## src/rtl/alu_exec_unit.sv

```systemverilog
// ---------------------------------------------------------------------------
// alu_exec_unit
//
// Execution-side responder of the instruction window's issue handshake.
// Takes one instruction per order/accepted handshake, computes RV32I integer
// ALU results in a single cycle and RV32M MUL with a 32-step shift-add loop,
// then holds the result on the write-back port until the register manager
// acknowledges it. Work belonging to a killed context is silently dropped.
//
// Ports
//   clk, rst             : clock, synchronous active-high reset
//   order / accepted     : issue handshake (accepted is combinational)
//   e_exec_info          : packed {exec_type, io_type, func3, func7, pa_rd,
//                          d_rs1, d_rs2, context}, MSB first
//   branch_hazard,
//   hazard_context_info  : flush request and the contexts it kills
//   w_done, w_pa_rd,
//   w_data, w_context    : registered write-back result
//   w_ack                : write-back consumed this cycle
//   busy                 : unit is not idle
// ---------------------------------------------------------------------------
module alu_exec_unit #(
  parameter int LEN_WORD      = 32,
  parameter int LEN_PREG_ADDR = 6,
  parameter int LEN_CONTEXT   = 2,
  parameter int LEN_EXEC_TYPE = 5,
  parameter int LEN_EXEC_INFO = LEN_EXEC_TYPE + 1 + 3 + 7 + LEN_PREG_ADDR
                                + 2 * LEN_WORD + LEN_CONTEXT
) (
  input  logic                     clk,
  input  logic                     rst,
  input  logic                     order,
  output logic                     accepted,
  input  logic [LEN_EXEC_INFO-1:0] e_exec_info,
  input  logic                     branch_hazard,
  input  logic [LEN_CONTEXT-1:0]   hazard_context_info,
  output logic                     w_done,
  output logic [LEN_PREG_ADDR-1:0] w_pa_rd,
  output logic [LEN_WORD-1:0]      w_data,
  output logic [LEN_CONTEXT-1:0]   w_context,
  input  logic                     w_ack,
  output logic                     busy
);

  // Bit positions of the packed exec info fields, LSB upward.
  localparam int CTX_LSB = 0;
  localparam int RS2_LSB = CTX_LSB + LEN_CONTEXT;
  localparam int RS1_LSB = RS2_LSB + LEN_WORD;
  localparam int RD_LSB  = RS1_LSB + LEN_WORD;
  localparam int F7_LSB  = RD_LSB + LEN_PREG_ADDR;
  localparam int F3_LSB  = F7_LSB + 7;
  localparam int IO_LSB  = F3_LSB + 3;
  localparam int ET_LSB  = IO_LSB + 1;

  localparam int SH_W  = $clog2(LEN_WORD);
  localparam int CNT_W = $clog2(LEN_WORD);

  typedef enum logic [1:0] {
    S_IDLE = 2'd0,
    S_MUL  = 2'd1,
    S_DONE = 2'd2
  } state_e;

  // -------------------------------------------------------------------------
  // Registered state
  // -------------------------------------------------------------------------
  state_e                   state_q,     state_d;
  logic [CNT_W-1:0]         cnt_q,       cnt_d;
  logic [LEN_WORD-1:0]      acc_q,       acc_d;
  logic [LEN_WORD-1:0]      mcand_q,     mcand_d;
  logic [LEN_WORD-1:0]      mplier_q,    mplier_d;
  logic [LEN_WORD-1:0]      w_data_q,    w_data_d;
  logic [LEN_PREG_ADDR-1:0] w_pa_rd_q,   w_pa_rd_d;
  logic [LEN_CONTEXT-1:0]   w_context_q, w_context_d;

  // -------------------------------------------------------------------------
  // Incoming instruction fields
  // -------------------------------------------------------------------------
  logic [LEN_CONTEXT-1:0]   in_ctx;
  logic [LEN_WORD-1:0]      in_rs1, in_rs2;
  logic [LEN_PREG_ADDR-1:0] in_rd;
  logic [6:0]               in_f7;
  logic [2:0]               in_f3;
  logic [SH_W-1:0]          in_sh;
  logic                     in_is_mul;

  assign in_ctx = e_exec_info[CTX_LSB +: LEN_CONTEXT];
  assign in_rs2 = e_exec_info[RS2_LSB +: LEN_WORD];
  assign in_rs1 = e_exec_info[RS1_LSB +: LEN_WORD];
  assign in_rd  = e_exec_info[RD_LSB  +: LEN_PREG_ADDR];
  assign in_f7  = e_exec_info[F7_LSB  +: 7];
  assign in_f3  = e_exec_info[F3_LSB  +: 3];
  assign in_sh  = in_rs2[SH_W-1:0];

  assign in_is_mul = (in_f7 == 7'b0000001) && (in_f3 == 3'b000);

  // Routing is the issuer's job, so exec_type and io_type are not decoded.
  logic unused_fields;
  assign unused_fields = ^{e_exec_info[ET_LSB +: LEN_EXEC_TYPE], e_exec_info[IO_LSB]};

  // -------------------------------------------------------------------------
  // Handshake and kill
  // -------------------------------------------------------------------------
  logic kill_held;  // the op already held in MUL/DONE belongs to a killed context
  logic kill_in;    // the op offered this cycle belongs to a killed context
  logic take;       // accepted and not discarded

  // Must stay a pure function of the live order input: the issuer reacts to
  // accepted within the same cycle.
  assign accepted  = order & ((state_q == S_IDLE) | ((state_q == S_DONE) & w_ack));
  assign kill_held = branch_hazard & (|(hazard_context_info & w_context_q))
                     & (state_q != S_IDLE);
  assign kill_in   = branch_hazard & (|(hazard_context_info & in_ctx));
  assign take      = accepted & ~kill_in;

  // -------------------------------------------------------------------------
  // Single-cycle ALU
  // -------------------------------------------------------------------------
  logic [LEN_WORD-1:0] alu_res;

  // NOTE: every always_comb output gets a default first so no path leaves it
  // unassigned, which would otherwise infer a latch.
  always_comb begin
    alu_res = '0;
    unique case (in_f3)
      3'b000: alu_res = in_f7[5] ? (in_rs1 - in_rs2) : (in_rs1 + in_rs2);
      3'b001: alu_res = in_rs1 << in_sh;
      3'b010: alu_res = {{(LEN_WORD-1){1'b0}}, ($signed(in_rs1) < $signed(in_rs2))};
      3'b011: alu_res = {{(LEN_WORD-1){1'b0}}, (in_rs1 < in_rs2)};
      3'b100: alu_res = in_rs1 ^ in_rs2;
      3'b101: alu_res = in_f7[5] ? LEN_WORD'($signed(in_rs1) >>> in_sh)
                                 : (in_rs1 >> in_sh);
      3'b110: alu_res = in_rs1 | in_rs2;
      3'b111: alu_res = in_rs1 & in_rs2;
      default: alu_res = '0;
    endcase
  end

  // One multiplier bit per cycle; the low half of the product is the same
  // for signed and unsigned operands, so no sign handling is needed.
  logic [LEN_WORD-1:0] acc_next;
  assign acc_next = acc_q + (mplier_q[0] ? mcand_q : '0);

  // -------------------------------------------------------------------------
  // FSM: next-state logic
  // -------------------------------------------------------------------------
  always_comb begin
    state_d = state_q;
    unique case (state_q)
      S_IDLE: begin
        if (take) state_d = in_is_mul ? S_MUL : S_DONE;
      end
      S_MUL: begin
        if (kill_held)          state_d = S_IDLE;
        else if (cnt_q == '1)   state_d = S_DONE;
      end
      S_DONE: begin
        // A new accept implies w_ack, so the held result is gone either way;
        // only the incoming op decides where we go.
        if (take)                      state_d = in_is_mul ? S_MUL : S_DONE;
        else if (w_ack || kill_held)   state_d = S_IDLE;
      end
      default: state_d = S_IDLE;
    endcase
  end

  // -------------------------------------------------------------------------
  // FSM: datapath and output register inputs
  // -------------------------------------------------------------------------
  always_comb begin
    cnt_d       = cnt_q;
    acc_d       = acc_q;
    mcand_d     = mcand_q;
    mplier_d    = mplier_q;
    w_data_d    = w_data_q;
    w_pa_rd_d   = w_pa_rd_q;
    w_context_d = w_context_q;

    if (take) begin
      w_pa_rd_d   = in_rd;
      w_context_d = in_ctx;
      if (in_is_mul) begin
        acc_d    = '0;
        mcand_d  = in_rs1;
        mplier_d = in_rs2;
        cnt_d    = '0;
      end else begin
        w_data_d = alu_res;
      end
    end else if (state_q == S_MUL) begin
      if (kill_held) begin
        cnt_d = '0;
      end else begin
        acc_d    = acc_next;
        mcand_d  = mcand_q << 1;
        mplier_d = mplier_q >> 1;
        cnt_d    = cnt_q + CNT_W'(1);
        if (cnt_q == '1) w_data_d = acc_next;
      end
    end
  end

  // -------------------------------------------------------------------------
  // FSM: state register
  // -------------------------------------------------------------------------
  // NOTE: sequential state uses non-blocking assignments so every flop
  // samples values from before the edge, independent of statement order.
  always_ff @(posedge clk) begin
    if (rst) begin
      state_q     <= S_IDLE;
      cnt_q       <= '0;
      acc_q       <= '0;
      mcand_q     <= '0;
      mplier_q    <= '0;
      w_data_q    <= '0;
      w_pa_rd_q   <= '0;
      w_context_q <= '0;
    end else begin
      state_q     <= state_d;
      cnt_q       <= cnt_d;
      acc_q       <= acc_d;
      mcand_q     <= mcand_d;
      mplier_q    <= mplier_d;
      w_data_q    <= w_data_d;
      w_pa_rd_q   <= w_pa_rd_d;
      w_context_q <= w_context_d;
    end
  end

  assign w_done    = (state_q == S_DONE);
  assign busy      = (state_q != S_IDLE);
  assign w_data    = w_data_q;
  assign w_pa_rd   = w_pa_rd_q;
  assign w_context = w_context_q;

endmodule

```

## config.mk

```make
export PLATFORM = ihp-sg13g2
export DESIGN_NAME = alu_exec_unit
export DESIGN_NICKNAME = d
export VERILOG_FILES = /design/src/rtl/alu_exec_unit.sv
export SDC_FILE = /design/constraint.sdc
export NUM_CORES = 1
export LEC_CHECK = 0
export BUFFER_PORTS_ARGS = -buffer_cell sg13g2_buf_2
export CAP_MARGIN = 5
export CORE_AREA = 35 35 232 284
export DETAILED_ROUTE_END_ITERATION = 16
export DIE_AREA = 0 0 267 319
export MAX_ROUTING_LAYER = Metal4
export PLACE_DENSITY = 0.95
export SLEW_MARGIN = 30
export SYNTH_ARGS = -nofsm -noshare
export SYNTH_HDL_FRONTEND = slang
export SYNTH_SLANG_ARGS = --single-unit
```

## constraint.sdc

```tcl
create_clock -name clk -period 6.1 [get_ports clk]
set_input_delay 0.915 -clock clk [delete_from_list [all_inputs] [get_ports clk]]
set_output_delay 0.915 -clock clk [all_outputs]
set_load 0.02 [all_outputs]
```

==> impl_results.md, run 1 <==
- Status: finished with violations
- Failing checks: max-fanout violations
- GR Util Metal2: 34.8%
- Reg-to-reg slack, setup: 2.75 ns
- Max-fanout violation count: 1
- Metal4 Wirelength: 18,300 um
- Leak Pwr: 1.02 uW
- Num CTS Buffers: 49
- Sequential area share after synthesis: 21.3%
- Net count, final: 3,179
- Ys flop type: dfrbpq_1
- Worst slew pin tran: 0.731 ns
- Hold Path Class: register to register
- # placed instances: 3,033
- Buffers added on ports: 131
- Initial DRC Count: 2,853
- Layout Cells excl Fill: 3,097
- Wire length after detailed routing: 94,900 um
- Worst Hold Endpoint: w_data[5]
- Final hold vios: 0
- Worst skew pair latency: 0.38 ns
- Final ANT Viol Nets: 0
- WL/cell: 30.6 um
- Via density: 7.37
- Post CTS Setup Buffer Count: 0
- Mean area per synthesized cell: 11.7 um^2
- Final period util: 61.9%
- Peak supply drop: 2.65 mV
- Metal4 Usage GRT: 3.90%
- Clock Tree Root: buf_8
- Most common cell after layout, fill and taps aside: nand2_1
- Final worst clock skew: 0.0138 ns
- RSZ-0062 raised after global routing: false
- Final min period: 3.78 ns
- Cells after Synth: 2,816
- Pwr per Cell Area: 88.2 nW/um^2
- Post-cts sizing count: 0
- Longest Clk Path Bufs: 3
- Most Crowded Layer GR: Metal2
- Area of the mapped netlist: 32,900 um^2
- Metal2 Routed Length: 39,300 um
- CORE AREA: 48,400 um^2
- WHS Path Cells: 2
- GR Overflow Total: 0
- Vias: 22,800
- Initial core utilization: 68.1%
- Largest net degree at the start of global routing: 17
- Most frequent cells in the layout: nand2_1, nor2_1, o21ai_1
- Critical path fanouts, max: 8
- # DRC: 0
- Synth warnings: 1
- First-pass GRT wire length: 143,000 um
- CTS hold repair buffers: 0
- Arr. time, crit path: 4.04 ns
- Initial antenna violation count: 0
- Die area: 85,200 um^2
- CP Launch Point: e_exec_info[81]
- # diodes: 0
- Hold Path Origin: w_data[5]
- Type of the worst setup path: primary input to register
- Relative slew slack: 70.9%
- Die H: 319 um
- Vias in the first global route: 20,300
- Worst setup SP type: primary input
- H-tree level count: 5
- Max-cap violations: 0
- Row cnt: 65
- Max Fclk: 265 MHz
- Unique masters post-synth: 44
- Clock-pin slew on the worst setup and hold paths: 0.03 ns
- Metal3 Routed Length: 37,300 um
- Nature of the critical path endpoint: register
- Seq cells post-synth: 143
- Final HPWL DP: 74,000 um
- Clk sink count: 143
- Well Taps: 0
- Pre-Repair DR Iteration Count: 6
- Area grow syn2layout: 7.37%
- Reg-to-Reg Start: mplier_q[0]
- # IOs: 138
- Slew Limit Fails: 0
- Die Wd: 267 um
- Final setup fails: 0
- Worst r2r dst: acc_q[31]
- Share of layout cells above drive strength 1: 7.04%
- Critical Path RT: 6.36 ns
- Worst R2R Path Depth: 18
- Routing usage on Metal3: 19.3%
- Fill cell total of the finished layout: 2,246
- Global-route usage over all layers: 19.3%
- Setup TNS: 0 ns
- CTS tree: done
- GPL Wtd Cong: 0.817
[layer usage]
metal / vias up / share of wire (%)
Metal1: 10100 / -
Metal2: 10100 / 41
Metal3: 2617 / 39
Metal4: 0 / 19
Metal5: - / 0
[report_power, final]
| group | internal, uW | switching (uW) |
|---|---|---|
| logic | 229 | 425 |
| clock network | 786 | 379 |
| registers | 1290 | 7.49 |
[registers in the layout, indices dropped and copies added (netlist names)]
signal and flops:
mcand_q 32, mplier_q 32, w_context 2, w_data 32, cnt_q 5, acc_q 32
w_pa_rd 6, state_q 2
[worst max-delay path, cell delays in order]
cell and delay (ns):
buf_2 0.11, nor3_1 0.58, nand2_1 0.41, nor4_1 0.37, nand2_1 0.36, nand2_1 0.39, buf_1 0.20, buf_1 0.17
buf_1 0.17, buf_1 0.15, nand3_1 0.10, o21ai_1 0.06, nor2_1 0.05
[worst max-delay path by stage]
stage                     cells past startpoint  slack [ns]          end
after floorplan                              20        3.24   w_data[24]
after global placement                       12        2.28     acc_q[9]
after detailed placement                     13        2.21  mcand_q[15]
after CTS                                    13        2.61  mcand_q[15]
after global routing                         12        2.35     acc_q[9]
final                                        13        2.32  mcand_q[15]
[metrics by stage]
stage | instance area, um^2 | total power, uW | setup slack, ns | hold slack (ns) | utilization (%)
2_1_floorplan | 34000 | 1750 | 3.24 | 0.282 | -
3_3_place_gp | 33800 | 1900 | 2.28 | 0.279 | 69.9
3_5_place_dp | 33800 | 1930 | 2.21 | 0.287 | 69.9
4_1_cts | 35400 | 3080 | 2.61 | 0.298 | 73.2
5_1_grt | 35400 | 3210 | 2.35 | 0.317 | 73.2
6_report | 35400 | 3120 | 2.32 | 0.300 | 73.2
[synthesized netlist by cell type, types with 62 or more instances]
library cell | count | area [um^2]
nor2b_1 | 69 | 626
a221oi_1 | 66 | 958
inv_1 | 81 | 441
nor3_1 | 71 | 644
a22oi_1 | 78 | 846
nand3_1 | 120 | 1090
nor2_1 | 359 | 2610
o21ai_1 | 331 | 3000
buf_2 | 62 | 562
mux2_1 | 110 | 2000
xnor2_1 | 79 | 1150
dfrbpq_1 | 143 | 7010
nand2_1 | 397 | 2880
a21oi_1 | 219 | 1990
buf_1 | 215 | 1560
[cells by family after synthesis]
logic type                share of synthesized area, %
DFF                                               21.3
AOI/OAI and AO/OA                                 23.2
and+or+nand+nor                                   31.1
muxes                                             7.39
other                                           0.0220
xor gates and xnor gates                          4.89
buffers and inverters                             12.1
[cell type report]
| cell class | instances | area [um^2] | share of cell area [%] |
|---|---|---|---|
| Multi-Input combinational cell | 2236 | 21900 | 62.0 |
| Timing Repair Buffer | 426 | 3330 | 9.41 |
| Clock inverter | 15 | 81.6 | 0.231 |
| Clock buffer | 49 | 1500 | 4.25 |
| Tie cell | 143 | 1040 | 2.93 |
| Inverter | 85 | 470 | 1.33 |
| Sequential cell | 143 | 7010 | 19.8 |
Note: power is estimated with default switching activity, not from simulation.
==> inputs of run 2 (changes only) <==
Settings changed: ABC_AREA from default to 1, CORE_AREA 35 35 232 284 to 35 35 223 272, DIE_AREA 0 0 267 319 to 0 0 258 307, PLACE_DENSITY 0.95 to 0.92.
Clock period 6.1 ns to 3.5 ns, I/O delays scaled along.
==> impl_results.md, run 2 <==
- Status: finished with violations
- Failing checks: max-fanout violations
- Final period util: 92.3%
- # IOs: 138
- Well Taps: 0
- CORE AREA: 43,300 um^2
- First-pass GRT wire length: 114,000 um
- Most frequent CP cell: nand2_2
- Peak supply drop: 3.57 mV
- CP Launch Point: mplier_q[0]
- Net count, final: 3,031
- WL/cell: 25.9 um
- Share of layout cells above drive strength 1: 7.87%
- Vias: 19,300
- Vias in the first global route: 17,100
- Wire length after detailed routing: 76,500 um
- Switching power: 1240 uW
- Row cnt: 61
- # DRC: 0
- Pre-Repair DR Iteration Count: 5
- Layout Cells excl Fill: 2,949
- Num CTS Buffers: 49
- Reg power frac: 44.1%
- Slowest-stage cell, CP: o21ai_1
- Worst setup SP type: register
- Worst slew pin tran: 0.584 ns
- Hold Path Origin: w_pa_rd[1]
- Largest net degree at the start of global routing: 17
- Die Wd: 258 um
- Critical path's largest stage delay: 0.19 ns
- Most common cell after layout, fill and taps aside: a21oi_1
- Unique masters post-synth: 33
- Worst skew pair latency: 0.37 ns
- Hold Path Class: register to register
- Max-fanout violation count: 1
- Final ANT Viol Nets: 0
- Initial antenna violation count: 0
- CTS tree: done
- Comb power frac: 17.8%
- GPL Wtd Cong: 0.776
- Max-cap violations: 0
- Final HPWL DP: 62,900 um
- Reg-to-Reg Start: mplier_q[0]
- Global-route usage over all layers: 16.9%
- Initial core utilization: 63.1%
- Area contributors post-synth: dfrbpq_1, a21oi_1, nand2_1
- Most frequent cell after synthesis: a21oi_1
- Final min period: 3.23 ns
- # placed instances: 2,883
- Via density: 6.55
- Die area: 79,200 um^2
- Pwr per Cell Area: 166 nW/um^2
- Synth warnings: 1
- # diodes: 0
- H-tree level count: 5
- Type of the worst setup path: register to register
- Critical Path RT: 3.75 ns
- Area grow syn2layout: 13.7%
- Final worst clock skew: 0.00631 ns
- Arr. time, crit path: 3.48 ns
- Longest Clk Path Bufs: 3
- Clk sink count: 143
- CTS hold repair buffers: 0
- Critical path fanouts, max: 8
- Die H: 307 um
- Seq cells post-synth: 143
- Most frequent cells after synthesis: a21oi_1, nand2_1, nor2_1
- Max Fclk: 309 MHz
- Mean area per synthesized cell: 10.5 um^2
- Ys flop type: dfrbpq_1
- Slew Limit Fails: 0
- Most frequent cells in the layout: a21oi_1, nand2_1, nor2_1
- Buffers added on ports: 131
- Final Cell Area: 31,100 um^2
- Largest area contributor in the netlist: dfrbpq_1
- Clock Tree Root: buf_8
- Sequential area share after synthesis: 25.7%
- Final setup fails: 0
- Relative slew slack: 76.7%
- Placed instance area: 29,500 um^2
- Internal cell power: 3910 uW
- GR Overflow Total: 0
- Leak Pwr: 0.919 uW
- Initial DRC Count: 1,753
- Nature of the critical path endpoint: register
- Final hold vios: 0
- Clock-pin slew on the worst setup and hold paths: 0.03 ns
- Switching Fraction: 24.1%
- Area of the mapped netlist: 27,300 um^2
- Clock power share: 38.1%
- Share of the synthesized area in the top cell type: 25.7%
- Cells after Synth: 2,608
==> run 2: routing by layer <==
metal,share of wire (%),wire [um],track usage (%)
Metal2,44,33500,30.2
Metal3,42,32200,18.0
Metal4,14,10800,2.04
Metal5,0,0,-
==> run 2: metrics by stage <==
step           TNS [ns]  hold slack [ns]  total power [uW]  worst slack, ns  util, %
2_1_floorplan         0            0.270              2890            0.843        -
3_3_place_gp          0            0.274              3140            0.268     68.1
3_5_place_dp          0            0.284              3170            0.138     68.1
4_1_cts               0            0.290              5130            0.271     71.7
5_1_grt        -0.00530            0.299              5320         -0.00530     71.8
6_report              0            0.287              5150            0.268     71.8
==> run 2: final timing paths <==
kind                     end  slack [ns]  depth (start not counted)
setup / recovery  w_data[31]        0.27                         36
hold / removal    w_pa_rd[1]        0.29                          2
hold reg to reg   w_pa_rd[1]        0.29                          2
setup reg to reg  w_data[31]        0.27                         36
==> run 2: repair_timing <==
action / in CTS / in global routing
setup endpoints to repair: 0 / 2
gates resized for setup: 0 / 0
setup buffers: 0 / 2
==> run 2: cell families after synthesis <==
kind of cell              after synthesis  share of synthesized area (%)
other                                   1                         0.0266
AOI/OAI and AO/OA                     829                           28.5
DFF                                   143                           25.7
muxes                                  27                           1.79
and+or+nand+nor                      1075                           31.3
xor gates and xnor gates                8                          0.425
buffers and inverters                 525                           12.3
==> run 2: power by group through the flow <==
stage               clock, uW  sequential (uW)  combinational (uW)
global placement            0             2290                 854
floorplan                   0             2300                 583
global route             2050             2270                 995
detailed placement          0             2290                 878
CTS                      1970             2270                 885
finish                   1960             2270                 918
==> run 2: final cells by class <==
type | count | area (um^2)
multi-input combinational | 1939 | 16900
fill | 2191 | 12200
tie | 143 | 1040
inverter | 316 | 1730
sequential | 143 | 7010
clock inverter | 15 | 81.6
timing repair buffer | 344 | 2760
clock buffer | 49 | 1500
==> run 2: critical path: cells and delay by family (launching register included) <==
kind / cells / cell delay, ns
buffers and inverters: 2 / 0.27
flip-flops: 1 / 0.18
AND/OR/NAND/NOR: 32 / 2.35
AO/OA/AOI/OAI: 2 / 0.30
==> inputs of run 3 (changes only) <==
Settings changed: CELL_PAD_IN_SITES_DETAIL_PLACEMENT from default to 0, CELL_PAD_IN_SITES_GLOBAL_PLACEMENT from default to 2, CORE_AREA 35 35 223 272 to 35 35 283 347, DIE_AREA 0 0 258 307 to 0 0 318 382, PLACE_DENSITY 0.92 to 0.91.
==> impl_results.md, run 3 (synthesis gave the netlist of run 2 again) <==
- Clock-pin slew on the worst setup and hold paths: 0.02 ns
- # IOs: 138
- Metal4 Wirelength: 6070 um
- Global-route usage over all layers: 11.9%
- GPL Wtd Cong: 0.686
- Nature of the critical path endpoint: register
- CTS hold repair buffers: 0
- Final period util: 92.6%
- Fin Hold WS: 0.290 ns
- Reg power frac: 38.1%
- Fill cell total of the finished layout: 5,071
- Critical path fanouts, max: 7
- Worst slew pin tran: 0.567 ns
- Final HPWL DP: 70,500 um
- Max Fclk: 309 MHz
- # diodes: 0
- Worst setup SP type: register
- Leak Pwr: 2.84 uW
- Metal2 Routed Length: 38,100 um
- Comb power frac: 15.6%
- Share of layout cells above drive strength 1: 8.24%
- Register Area: 7010 um^2
- Longest Clk Path Bufs: 3
- Peak supply drop: 8.18 mV
- Final worst clock skew: 0.00848 ns
- Setup slack at placement: 0.0575 ns
- Die Wd: 318 um
- Slowest-stage cell, CP: dfrbpq_1
- Critical path's largest stage delay: 0.24 ns
- Final hold vios: 0
- Max-fanout violation count: 1
- Worst Setup Slack, final: 0.261 ns
- CTS tree: done
- Area grow syn2layout: 17.4%
- Num CTS Buffers: 49
- Row cnt: 81
- Net count, final: 3,054
- Most frequent CP cell: nand2_2
- First-pass GRT wire length: 122,000 um
- H-tree level count: 5
- Pwr per Cell Area: 186 nW/um^2
- Vias: 18,100
- Clk sink count: 143
- Clock power share: 46.4%
- CORE AREA: 75,800 um^2
- Well Taps: 0
- # DRC: 0
- WL/cell: 27.9 um
- Wire length after detailed routing: 82,800 um
- Critical Path RT: 3.68 ns
- Initial core utilization: 36.0%
- # placed instances: 2,903
- Die H: 382 um
- Initial DRC Count: 1,265
- Relative slew slack: 77.4%
- Clock Tree Root: buf_16
- Most common cell after layout, fill and taps aside: a21oi_1
- Switching power: 1380 uW
- Buffers added on ports: 131
- Layout Cells excl Fill: 2,972
- Status: finished with violations
- Most frequent cells in the layout: a21oi_1, nand2_1, nor2_1
- Max-cap violations: 0
- Pre-Repair DR Iteration Count: 5
- Final setup fails: 0
- Final min period: 3.24 ns
- Vias in the first global route: 17,600
- Hold Path Class: register to register
- GR Overflow Total: 0
- Type of the worst setup path: register to register
- Die area: 121,000 um^2
- Switching Fraction: 23.1%
- Internal cell power: 4590 uW
- Metal3 Routed Length: 38,600 um
- Arr. time, crit path: 3.42 ns
- Initial antenna violation count: 0
- Failing checks: max-fanout violations
- Largest net degree at the start of global routing: 17
- Final ANT Viol Nets: 0
- Worst skew pair latency: 0.30 ns
- Via density: 6.10
- Multi-input gate area: 16,900 um^2
- Slew Limit Fails: 0
## run 3: changes by cell type in the layout (fill, tap and decap cells not counted), sizes merged
cell and change:
buf +23
## run 3: cell type report
type / instances / share of cell area (%)
Inverter: 316 / 5.40
Clock inverter: 15 / 0.255
Multi-Input combinational cell: 1939 / 52.9
Timing Repair Buffer: 367 / 9.46
Tie cell: 143 / 3.24
Clock buffer: 49 / 6.94
Sequential cell: 143 / 21.9
## run 3: power by group through the flow
stage                     Clock, uW  Sequential [uW]  Combinational, uW
final                          2770             2270                930
after global routing           2870             2280               1030
after CTS                      2790             2270                920
after detailed placement          0             2290                916
after global placement            0             2290                916
after floorplan                   0             2300                583
## run 3: stage by stage
step / setup TNS, ns / cell area (um^2) / power [uW] / utilization, %
floorplan: 0 / 28300 / 2890 / -
global placement: 0 / 29700 / 3200 / 39.2
detailed placement: 0 / 29700 / 3200 / 39.2
CTS: 0 / 32000 / 5980 / 42.2
global route: -0.00849 / 32000 / 6180 / 42.3
finish: 0 / 32000 / 5970 / 42.3
## run 3: timing repair
item | CTS | global route
setup buffers | 0 | 5
endpoints found under the hold margin | 0 | 0
gates resized for setup | 0 | 2
endpoints found under the setup margin | 0 | 3
## run 3: routing by layer
metal / global-route usage [%] / vias up / share of wire (%)
Metal1: - / 9234 / -
Metal2: 19.7 / 8181 / 46
Metal3: 14.4 / 725 / 47
Metal4: 0.826 / 0 / 7.3
Metal5: - / - / 0
## run 3: path summary, 6_finish.rpt
path               start          to  slack, ns  cells after the start
max          mplier_q[0]  w_data[31]       0.26                     35
min           w_pa_rd[4]  w_pa_rd[4]       0.29                      2
max reg2reg  mplier_q[0]  w_data[31]       0.26                     35
min reg2reg   w_pa_rd[4]  w_pa_rd[4]       0.29                      2
## run 3: worst max-delay path, delay by kind of cell (launching register included)
| family | cells | cell delay, ns |
|---|---|---|
| and+or+nand+nor | 32 | 2.36 |
| DFF | 1 | 0.24 |
| buffers and inverters | 1 | 0.12 |
| AOI/OAI and AO/OA | 2 | 0.40 |
